<file path="src/rtl/ffdiv_issuer.sv">
// Job issuer for a multi-cycle FP divider: one job in flight, responses queued in a FIFO.
// Optional busy-timeout abort enabled with `define FFDIV_ISSUER_TIMEOUT_EN.
module ffdiv_issuer #(
    parameter int unsigned TAG_W     = 4,
    parameter int unsigned RSP_DEPTH = 4,
    parameter int unsigned TIMEOUT   = 64
) (
    input  logic             clk,
    input  logic             rst,
    input  logic             req_valid,
    output logic             req_ready,
    input  logic [31:0]      req_op1,
    input  logic [31:0]      req_op2,
    input  logic [TAG_W-1:0] req_tag,
    output logic             div_en,
    output logic [31:0]      div_operand1,
    output logic [31:0]      div_operand2,
    input  logic             div_ready,
    input  logic [31:0]      div_result,
    input  logic [4:0]       div_flag,
    output logic             rsp_valid,
    input  logic             rsp_ready,
    output logic [31:0]      rsp_result,
    output logic [4:0]       rsp_flag,
    output logic [TAG_W-1:0] rsp_tag,
    output logic             rsp_timeout
);

    localparam int unsigned PTR_W = (RSP_DEPTH > 1) ? $clog2(RSP_DEPTH) : 1;
    localparam int unsigned CNT_W = $clog2(RSP_DEPTH + 1);
`ifdef FFDIV_ISSUER_TIMEOUT_EN
    localparam int unsigned ENT_W = 38 + TAG_W;
    localparam int unsigned TMR_W = $clog2(TIMEOUT + 1);
`else
    localparam int unsigned ENT_W = 37 + TAG_W;
`endif

    typedef enum logic [1:0] {StIdle, StBusy, StCapt} state_e;

    state_e             state_q, state_d;
    logic [31:0]        op1_q, op2_q, res_q;
    logic [4:0]         flag_q;
    logic [TAG_W-1:0]   tag_q;
    logic [ENT_W-1:0]   mem_q [RSP_DEPTH];
    logic [PTR_W-1:0]   wr_ptr_q, rd_ptr_q;
    logic [CNT_W-1:0]   count_q;
    logic               accept, push, pop;
    logic [ENT_W-1:0]   push_data, head;
`ifdef FFDIV_ISSUER_TIMEOUT_EN
    logic [TMR_W-1:0]   timer_q;
    logic               push_timeout;
`endif

    assign accept = req_valid && req_ready;
    assign pop    = rsp_valid && rsp_ready;
    assign head   = mem_q[rd_ptr_q];

    always_comb begin
        state_d = state_q;
        push    = 1'b0;
`ifdef FFDIV_ISSUER_TIMEOUT_EN
        push_timeout = 1'b0;
`endif
        unique case (state_q)
            StIdle: if (accept) state_d = StBusy;
            StBusy: begin
                if (div_ready) begin
                    state_d = StCapt;
`ifdef FFDIV_ISSUER_TIMEOUT_EN
                end else if (timer_q == TMR_W'(TIMEOUT - 1)) begin
                    // Abort: queue a NaN response flagged as timed out.
                    push         = 1'b1;
                    push_timeout = 1'b1;
                    state_d      = StIdle;
`endif
                end
            end
            StCapt: begin
                push    = 1'b1;
                state_d = StIdle;
            end
            default: state_d = StIdle;
        endcase
    end

`ifdef FFDIV_ISSUER_TIMEOUT_EN
    assign push_data = push_timeout ? {32'h7FC00000, 5'b10000, tag_q, 1'b1}
                                    : {res_q, flag_q, tag_q, 1'b0};
`else
    assign push_data = {res_q, flag_q, tag_q};
`endif

    // All outputs are forced to zero while reset is asserted.
    always_comb begin
        req_ready    = 1'b0;
        div_en       = 1'b0;
        div_operand1 = '0;
        div_operand2 = '0;
        rsp_valid    = 1'b0;
        rsp_result   = '0;
        rsp_flag     = '0;
        rsp_tag      = '0;
        rsp_timeout  = 1'b0;
        if (!rst) begin
            req_ready    = (state_q == StIdle) && (count_q < CNT_W'(RSP_DEPTH));
            div_en       = (state_q == StBusy);
            div_operand1 = op1_q;
            div_operand2 = op2_q;
            rsp_valid    = (count_q != '0);
            rsp_result   = head[ENT_W-1 -: 32];
            rsp_flag     = head[ENT_W-33 -: 5];
            rsp_tag      = head[ENT_W-38 -: TAG_W];
`ifdef FFDIV_ISSUER_TIMEOUT_EN
            rsp_timeout  = head[0];
`endif
        end
    end

    always_ff @(posedge clk) begin
        if (rst) begin
            state_q  <= StIdle;
            op1_q    <= '0;
            op2_q    <= '0;
            tag_q    <= '0;
            res_q    <= '0;
            flag_q   <= '0;
            wr_ptr_q <= '0;
            rd_ptr_q <= '0;
            count_q  <= '0;
`ifdef FFDIV_ISSUER_TIMEOUT_EN
            timer_q  <= '0;
`endif
        end else begin
            state_q <= state_d;
            if (accept) begin
                op1_q <= req_op1;
                op2_q <= req_op2;
                tag_q <= req_tag;
            end
            if (state_q == StBusy && div_ready) begin
                res_q  <= div_result;
                flag_q <= div_flag;
            end
            if (push) wr_ptr_q <= (wr_ptr_q == PTR_W'(RSP_DEPTH - 1)) ? '0 : wr_ptr_q + 1'b1;
            if (pop)  rd_ptr_q <= (rd_ptr_q == PTR_W'(RSP_DEPTH - 1)) ? '0 : rd_ptr_q + 1'b1;
            if (push && !pop)      count_q <= count_q + 1'b1;
            else if (!push && pop) count_q <= count_q - 1'b1;
`ifdef FFDIV_ISSUER_TIMEOUT_EN
            if (accept)                 timer_q <= '0;
            else if (state_q == StBusy) timer_q <= timer_q + 1'b1;
`endif
        end
    end

    always_ff @(posedge clk) begin
        if (push && !rst) mem_q[wr_ptr_q] <= push_data;
    end

endmodule

</file>
<file path="config.mk">
export PLATFORM = asap7
export DESIGN_NAME = ffdiv_issuer
export DESIGN_NICKNAME = d
export VERILOG_FILES = /design/src/rtl/ffdiv_issuer.sv
export SDC_FILE = /design/constraint.sdc
export NUM_CORES = 1
export LEC_CHECK = 0
export ABC_AREA = 1
export BUFFER_PORTS_ARGS = -buffer_cell BUFx2_ASAP7_75t_R
export CAP_MARGIN = 20
export CORE_AREA = 1 1 35.4 18.5
export CORNER = TC
export DETAILED_ROUTE_END_ITERATION = 16
export DIE_AREA = 0 0 36.4 19.5
export PLACE_DENSITY = 0.55
export SKIP_CTS_REPAIR_TIMING = 1
export SYNTH_ARGS = -nofsm -noshare
export SYNTH_HDL_FRONTEND = slang
export SYNTH_SLANG_ARGS = --single-unit
</file>
<file path="constraint.sdc">
# times in ps, capacitances in fF
create_clock -name clk -period 235 [get_ports clk]
set_clock_uncertainty 10 [all_clocks]
set_input_delay 23.5 -clock clk [delete_from_list [all_inputs] [get_ports clk]]
set_output_delay 23.5 -clock clk [all_outputs]
set_load 0.5 [all_outputs]
</file>
==> run_results.csv, run 1 <==
group,metric,value,unit
floorplan,die_h,19.5,um
floorplan,boundaryPins,219,
yosys,synth.avg_cell_area,0.135,sq um
floorplan,rows,64,
cts,cts_tree,"done",
yosys,yosysMostFrequentCell,"AO21x1",
run_status,violations,"negative setup slack",
layout,antenna_cells,0,
yosys,async_reset_ff_share,0,%
pwr,p_per_area,15100,nW/um^2
layout,drive_above_1_share,48.8,%
global_routing,grt_max_degree,45,
yosys,synth_area_leaders,"DFFHQNx1, AO21x1, NOR2x1",
yosys,synth_top_area_cell,"DFFHQNx1",
global_routing,grt_pass1_wl,6290,um
worst_hold_path,hold_path.class,"in2reg",
worst_hold_path,hp-start,"req_op2[24]",
yosys,synth_common_cells,"AO21x1, DFFHQNx1, NOR2x1",
timing,finalHoldViolations,0,
layout,fin_util,41.6,%
drt,wl_m4,484,um
floorplan,start_util,29.7,%
setup_path,cp_max_fo,22,
yosys,syn_area,176,sq um
setup_path,startpoint_type,"flop",
drt,drc,0,
run,maxCapViolCount,0,
yosys,synth.top_cell.area_share,46.3,%
drt,viasPerCell,7.15,
cts,clk_pin_slew,24,ps
setup_path,crit_chain,"BUFx3 > BUFx12f > AO21x1 > AO21x1 > AOI21x1 > BUFx2",
timing,min_period,341,ps
yosys,synth_seq_area_share,46.3,%
drt,vias,14700,
global_routing,overflow,0,
drt,drt_wl_total,5260,um
setup_path,cp.arrival,307,ps
setup_path,endpoint_kind,"output port",
setup_path,r2r-start,"state_q[1]",
drt,wl_m3,2260,um
cts,cts_made_buffers,16,
yosys,synth-seq-cells,280,
setup_path,crit_slowest_cell,"DFFHQNx2",
drt,wl_m2,2280,um
cts,clockBufferDepth,3,
global_routing,grt_pass1_vias,11300,
setup_path,critPathKind,"reg2out",
floorplan,coreArea,593,sq um
pwr,leakage,268,nW
timing,setup_ws,-106,ps
cts,cts.sinks,280,
drt,post_drt_wl_per_cell,2.56,um
timing,worst_slew_pin_slew,146,ps
floorplan,die_area,710,sq um
setup_path,crit_top_cell,"AO21x1",
layout,final_nets,1999,
cts,clock_latency,88,ps
setup_path,max_stage_delay,72,ps
placement,portBuffers,217,
timing,rsz0062_at_grt,"yes",
setup_path,cp.required,202,ps
drt,antenna_left,0,
layout,areaGrowthSynthToFinish,39.9,%
timing,finalCritPeriodShare,145,%
cts,cts_root_buf,"BUFx8",
timing,max_slew_margin,54.3,%
drt,drt-initial-drc-count,376,
yosys,ys.flop_type,"DFFHQNx1",
timing,slew_violations,0,
drt,dr.pass1.iters,4,
yosys,synth.distinct_cells,24,
pwr,vdd_drop_max,0.00625,V
cts,h-tree-depth,1,
timing,fmax,2940,MHz
yosys,netlist_instances,1306,
placement,dp_hpwl,2960,um
yosys,yosys_warnings,1,
pwr,power.total,3.74,mW
run_status,outcome,"finished, violations left",
global_routing,track_usage,6.95,%
yosys,synth_nets,1416,
floorplan,die_x,36.4,um
timing,setup_viol,315,
placement,finalWeightedCongestion,0.549,
through the flow:
stage	cells	setup slack, ps	setup TNS (ps)	area, sq um	hold WS, ps
after floorplan	1306	-10.9	-1731	177	32.9
after global placement	1662	-21.0	-3597	196	49.4
after detailed placement	1662	-23.6	-3840	196	49.4
after CTS	1689	-110	-8534	203	-46.3
after global routing	2059	-119	-12630	247	1.32
final	2059	-106	-9979	247	4.86
layout make-up:
class                      count  area (sq um)
tie                            1        0.0437
fill                        2748           347
timing repair buffer         680          65.4
multi-input combinational    853          85.6
tap                          161          4.69
clock inverter                 3         0.802
sequential                   280          81.7
inverter                      57          2.61
clock buffer                  24          5.88
final timing paths:
check	depth (start not counted)	slack, ps	end
setup / recovery	6	-106	rsp_result[23]
hold / removal	5	5	op2_q[24]
setup reg to reg	9	-39	mem_q[2][32]
hold reg to reg	2	59	mem_q[3][29]
worst max-delay path: cells and delay by family (launching register included):
family | cells | cell delay, ps
buffers and inverters | 3 | 74
flip-flops | 1 | 72
AO/OA/AOI/OAI | 3 | 68
where the power goes:
part,internal [mW],switching (mW),leakage (nW)
Clock,0.528,0.519,9.51
Combinational,0.554,0.367,197
Sequential,1.65,0.115,61.6
layer usage:
layer	up-vias	global-route usage, %	share of wire, %
M2	7972	18.2	43
M1	5596	-	-
M4	248	1.91	9.2
M7	-	0	0
M6	0	0	0
M5	0	2.22	4.5
M3	901	12.0	43
placed cells by master (no fill, tap or decap), types with 6 or more instances in the layout:
cell type / count
OA21x2: 12
BUFx4f: 7
BUFx16f: 15
BUFx4: 8
NOR2x2: 58
BUFx12f: 47
OR4x1: 38
AO21x1: 331
INVx1: 52
NOR2x1: 177
AND3x4: 6
BUFx2: 484
DFFHQNx1: 277
NAND2x1: 45
OA211x2: 101
NAND2x2: 28
BUFx3: 67
AOI21x1: 44
BUFx6f: 70
cell families after synthesis:
logic type / count (synthesis) / share of synthesized area (%)
AOI/OAI and AO/OA: 490 / 26.8
and+or+nand+nor: 360 / 18.3
DFF: 280 / 46.3
buffers and inverters: 173 / 8.34
xor gates and xnor gates: 2 / 0.182
other: 1 / 0.0248
sequential cells by signal, summed over array words and instances, names as in the netlist, named ones only:
signal	count
mem_q	164
op1_q	32
op2_q	32
res_q	32
flag_q	5
tag_q	4
count_q	3
rd_ptr_q	2
state_q	2
wr_ptr_q	2
Power figures use the tool's default switching activity.
==> run 2: changes to the inputs <==
- CORE_AREA: 1 1 35.4 18.5 -> 1 1 27.2 14.4
- DIE_AREA: 0 0 36.4 19.5 -> 0 0 28.2 15.4
- PLACE_DENSITY: 0.55 -> 0.82
- SKIP_CTS_REPAIR_TIMING: 1 -> unset
==> run_results.csv, run 2 (same netlist as run 1, synthesis figures left out) <==
group,metric,value,unit
global_routing,grt_pass1_vias,14200,
run_status,violations,"negative hold slack, negative setup slack",
cts,cts_root_buf,"BUFx8",
setup_path,cp.required,202,ps
placement,dp_hpwl,2620,um
floorplan,die_x,28.2,um
pwr,p_per_area,15000,nW/um^2
drt,post_drt_wl_per_cell,2.79,um
layout,fin_util,71.7,%
setup_path,r2r_cells,9,
setup_path,crit_end,"rsp_result[29]",
run,maxCapViolCount,0,
floorplan,boundaryPins,219,
pwr,power.total,3.72,mW
placement,portBuffers,217,
placement,finalWeightedCongestion,0.563,
timing,fmax,2880,MHz
layout,drive_above_1_share,50.5,%
timing,finalHoldViolations,1,
setup_path,critPathKind,"reg2out",
drt,drc,0,
worst_hold_path,hold_path.class,"in2reg",
run_status,outcome,"finished, violations left",
layout,largest_reg_flops,164,
cts,clock_latency,86,ps
timing,max_slew_margin,60.1,%
drt,viasPerCell,7.72,
timing,setup_ws,-112,ps
setup_path,startpoint_type,"flop",
placement,postPlaceCellArea,193,sq um
drt,antenna_left,0,
global_routing,overflow,0,
cts,clk_pin_slew,22,ps
cts,cts.sinks,280,
layout,layout_commonest_cell,"BUFx2",
cts,h-tree-depth,1,
layout,antenna_cells,0,
drt,vias,15500,
floorplan,rows,49,
timing,worst_slew_pin_slew,128,ps
global_routing,grt_pass1_wl,7720,um
timing,fin_hold_ws,-0.186,ps
global_routing,grt_max_degree,112,
timing,slew_violations,0,
setup_path,endpoint_kind,"output port",
floorplan,die_area,434,sq um
setup_path,cp_max_fo,9,
layout,top_register,"mem_q",
cts,cts_tree,"done",
timing,min_period,347,ps
setup_path,rrSetupSlack,-52,ps
floorplan,die_h,15.4,um
cts,cts_made_buffers,15,
floorplan,coreArea,346,sq um
timing,finalCritPeriodShare,148,%
timing,rsz0062_at_grt,"yes",
timing,setup_viol,322,
pwr,leakage,275,nW
layout,fin_area,248,sq um
layout,fillers,1396,
global_routing,track_usage,13.9,%
cts,clockBufferDepth,3,
pwr,vdd_drop_max,0.00667,V
layout,layout.cells.most_common_list,"BUFx2, AO21x1, DFFHQNx1",
floorplan,start_util,51.0,%
drt,drt-initial-drc-count,433,
setup_path,cp.arrival,313,ps
drt,drt_wl_total,5620,um
setup_path,rr_endpoint,"mem_q[3][34]",
drt,dr.pass1.iters,4,
setup_path,r2r-start,"state_q[0]",
layout,areaGrowthSynthToFinish,40.6,%
layout,final_nets,1992,
[run 2: cell count changes in the layout (fill, tap and decap cells not counted), sizes merged]
cell,before,now
INV,58,62
CKINVDC,2,0
BUF,704,689
NAND2,73,76
AND3,9,11
[run 2: worst max-delay path, cell delays in order (launching register included)]
cell and delay (ps):
DFFHQNx2 77, BUFx12f 30, BUFx3 24, AO21x1 22, AO21x1 25, AOI21x1 20
BUFx3 25
[run 2: area by class of cell]
class                      count  area [sq um]  share of cell area, %
tie                            1        0.0437                 0.0176
clock inverter                 5         0.539                  0.218
timing repair buffer         669          65.7                   26.5
sequential                   280          81.7                   32.9
tap                          123          3.59                   1.45
multi-input combinational    858          88.5                   35.7
clock buffer                  20          5.23                   2.11
inverter                      57          2.70                   1.09
[run 2: worst min path at each step]
stage / startpoint / endpoint / slack [ps] / cells after the start
after global placement: req_op1[1] / op1_q[1] / 49 / 2
after detailed placement: req_op1[4] / op1_q[4] / 49 / 2
final: div_result[25] / res_q[25] / -0.2 / 4
after CTS: div_result[25] / res_q[25] / 0.002 / 4
after global routing: req_tag[0] / tag_q[0] / -2 / 5
after floorplan: req_op2[0] / op2_q[0] / 33 / 1
[run 2: what timing repair did]
action / CTS / global route
setup buffers: 21 / 23
gates resized for setup: 138 / 208
hold endpoints to repair: 111 / 2
hold buffers: 272 / 2
gates cloned: 45 / 27
pin swaps: 20 / 28
endpoints found under the setup margin: 316 / 296
[run 2: power breakdown]
group / switching (mW) / internal [mW] / leakage, nW
clock network: 0.514 / 0.483 / 8.77
registers: 0.124 / 1.65 / 61.5
logic: 0.388 / 0.559 / 205
total: 1.03 / 2.69 / 275
[run 2: stage by stage]
stage                     TNS [ps]  instances  setup slack, ps
after floorplan              -1731       1306            -10.9
after global placement       -3562       1601            -29.4
after detailed placement     -4294       1601            -30.2
after CTS                    -8424       1964            -98.3
after global routing        -14734       2013             -121
final                       -12955       2013             -112
[run 2: per-layer routing]
layer	routed length (um)	track usage [%]
M5	297	4.32
M2	1800	32.0
M4	844	4.44
M6	0	0
M7	0	0
M3	2680	27.3
==> run 3: changes to the inputs <==
- HOLD_SLACK_MARGIN: unset -> 15.0
==> run_results.csv, run 3 (same netlist as run 1, synthesis figures left out) <==
group,metric,value,unit
pwr,vdd_drop_max,0.00693,V
layout,final_nets,2077,
run_status,outcome,"finished, violations left",
timing,setup_ws,-117,ps
cts,cts_tree,"done",
cts,clockBufferDepth,3,
layout,largest_reg_flops,164,
floorplan,die_x,28.2,um
layout,fin_cells,2098,
layout,layout.cells.most_common_list,"BUFx2, AO21x1, DFFHQNx1",
setup_path,endpoint_kind,"output port",
timing,setup_viol,324,
setup_path,cp_max_fo,17,
timing,fmax,2840,MHz
global_routing,track_usage,14.4,%
floorplan,coreArea,346,sq um
placement,post-place-ws,-30.2,ps
run_status,violations,"negative setup slack",
timing,min_period,352,ps
setup_path,cp.required,202,ps
cts,cts.sinks,280,
cts,clock_latency,86,ps
setup_path,rr_endpoint,"mem_q[2][26]",
setup_path,r2r-start,"state_q[0]",
floorplan,rows,49,
floorplan,die_area,434,sq um
placement,portBuffers,217,
drt,drt_wl_total,5800,um
layout,multiInputGateArea,89.6,sq um
drt,drt-initial-drc-count,518,
placement,finalWeightedCongestion,0.563,
worst_hold_path,whs_path_depth,5,
cts,h-tree-depth,1,
layout,register_area,81.7,sq um
worst_hold_path,hold_path.class,"in2reg",
global_routing,grt_pass1_wl,7970,um
setup_path,rrSetupSlack,-49,ps
layout,fillers,1373,
worst_hold_path,hp-start,"div_result[0]",
floorplan,die_h,15.4,um
layout,top_register,"mem_q",
pwr,p_per_area,14800,nW/um^2
setup_path,critPathKind,"reg2out",
drt,dr.pass1.iters,4,
setup_path,startpoint_type,"flop",
layout,fin_util,73.1,%
cts,cts_made_buffers,15,
drt,vias,16100,
drt,drc,0,
timing,finalHoldViolations,0,
global_routing,overflow,0,
pwr,leakage,273,nW
drt,viasPerCell,7.68,
timing,rsz0062_at_grt,"yes",
setup_path,r2r_cells,8,
timing,max_slew_margin,63.4,%
setup_path,cp.arrival,318,ps
layout,drive_above_1_share,53.6,%
layout,areaGrowthSynthToFinish,43.4,%
timing,finalCritPeriodShare,150,%
drt,antenna_left,0,
drt,post_drt_wl_per_cell,2.77,um
placement,dp_cells,1601,
placement,dp_hpwl,2620,um
cts,clk_pin_slew,20,ps
layout,antenna_cells,0,
global_routing,grt_pass1_vias,14500,
floorplan,boundaryPins,219,
timing,worst_slew_pin_slew,117,ps
timing,slew_violations,0,
layout,layout_commonest_cell,"BUFx2",
floorplan,start_util,51.0,%
cts,cts_root_buf,"BUFx8",
global_routing,grt_max_degree,112,
run,maxCapViolCount,0,
worst_hold_path,holdPathEnd,"res_q[0]",
## run 3: layout make-up
class                      instances  area share, %
inverter                          57           1.06
tap                              123           1.42
tie                                1         0.0173
clock buffer                      20           2.07
multi-input combinational        858           35.4
sequential                       280           32.3
timing repair buffer             754           27.5
clock inverter                     5          0.213
## run 3: critical path, cell delays in order, from the launching register on
cell and delay [ps]:
DFFHQNx2 71, BUFx12f 28, BUFx3 29, AO21x1 23, AO21x1 26, AOI21x1 20, BUFx3 26
## run 3: metal layers
layer | wire length [um] | share of wire (%) | GRT usage, % | vias up
M1 | - | - | - | 5758
M7 | 2 | 0.034 | 0 | -
M3 | 2770 | 48 | 28.4 | 1627
M6 | 3 | 0.052 | 0 | 2
M2 | 1780 | 31 | 32.4 | 8406
M5 | 319 | 5.5 | 4.54 | 4
M4 | 929 | 16 | 4.83 | 319
## run 3: metrics by stage
stage	total power [mW]	hold WS [ps]	cell area, sq um	TNS [ps]
final	3.75	13.9	253	-12881
after global routing	3.82	14.1	253	-15151
after floorplan	2.36	32.9	177	-1731
after global placement	2.54	49.2	193	-3562
after CTS	3.62	-4.66	238	-8424
after detailed placement	2.55	49.4	193	-4294
## run 3: where the power goes
group	internal, mW	leakage, nW	switching [mW]
Sequential	1.65	61.5	0.129
Combinational	0.573	203	0.399
Clock	0.483	8.77	0.518
Total	2.71	273	1.05
## run 3: worst max path at each step
| stage | slack [ps] | to | startpoint | depth (start not counted) |
|---|---|---|---|---|
| global placement | -29 | res_q[4] | state_q[0] | 5 |
| global route | -124 | rsp_result[16] | flop | 6 |
| CTS | -98 | rsp_result[18] | flop | 6 |
| finish | -117 | rsp_result[29] | flop | 6 |
| detailed placement | -30 | res_q[7] | state_q[0] | 5 |
| floorplan | -11 | mem_q[0][1] | state_q[1] | 8 |
## run 3: timing repair
action | CTS | global route
setup buffers | 21 | 18
gates resized for setup | 138 | 192
endpoints found under the hold margin | 114 | 36
cloned | 45 | 21
hold buffers | 340 | 34
endpoints found under the setup margin | 316 | 295
pin swaps | 20 | 31
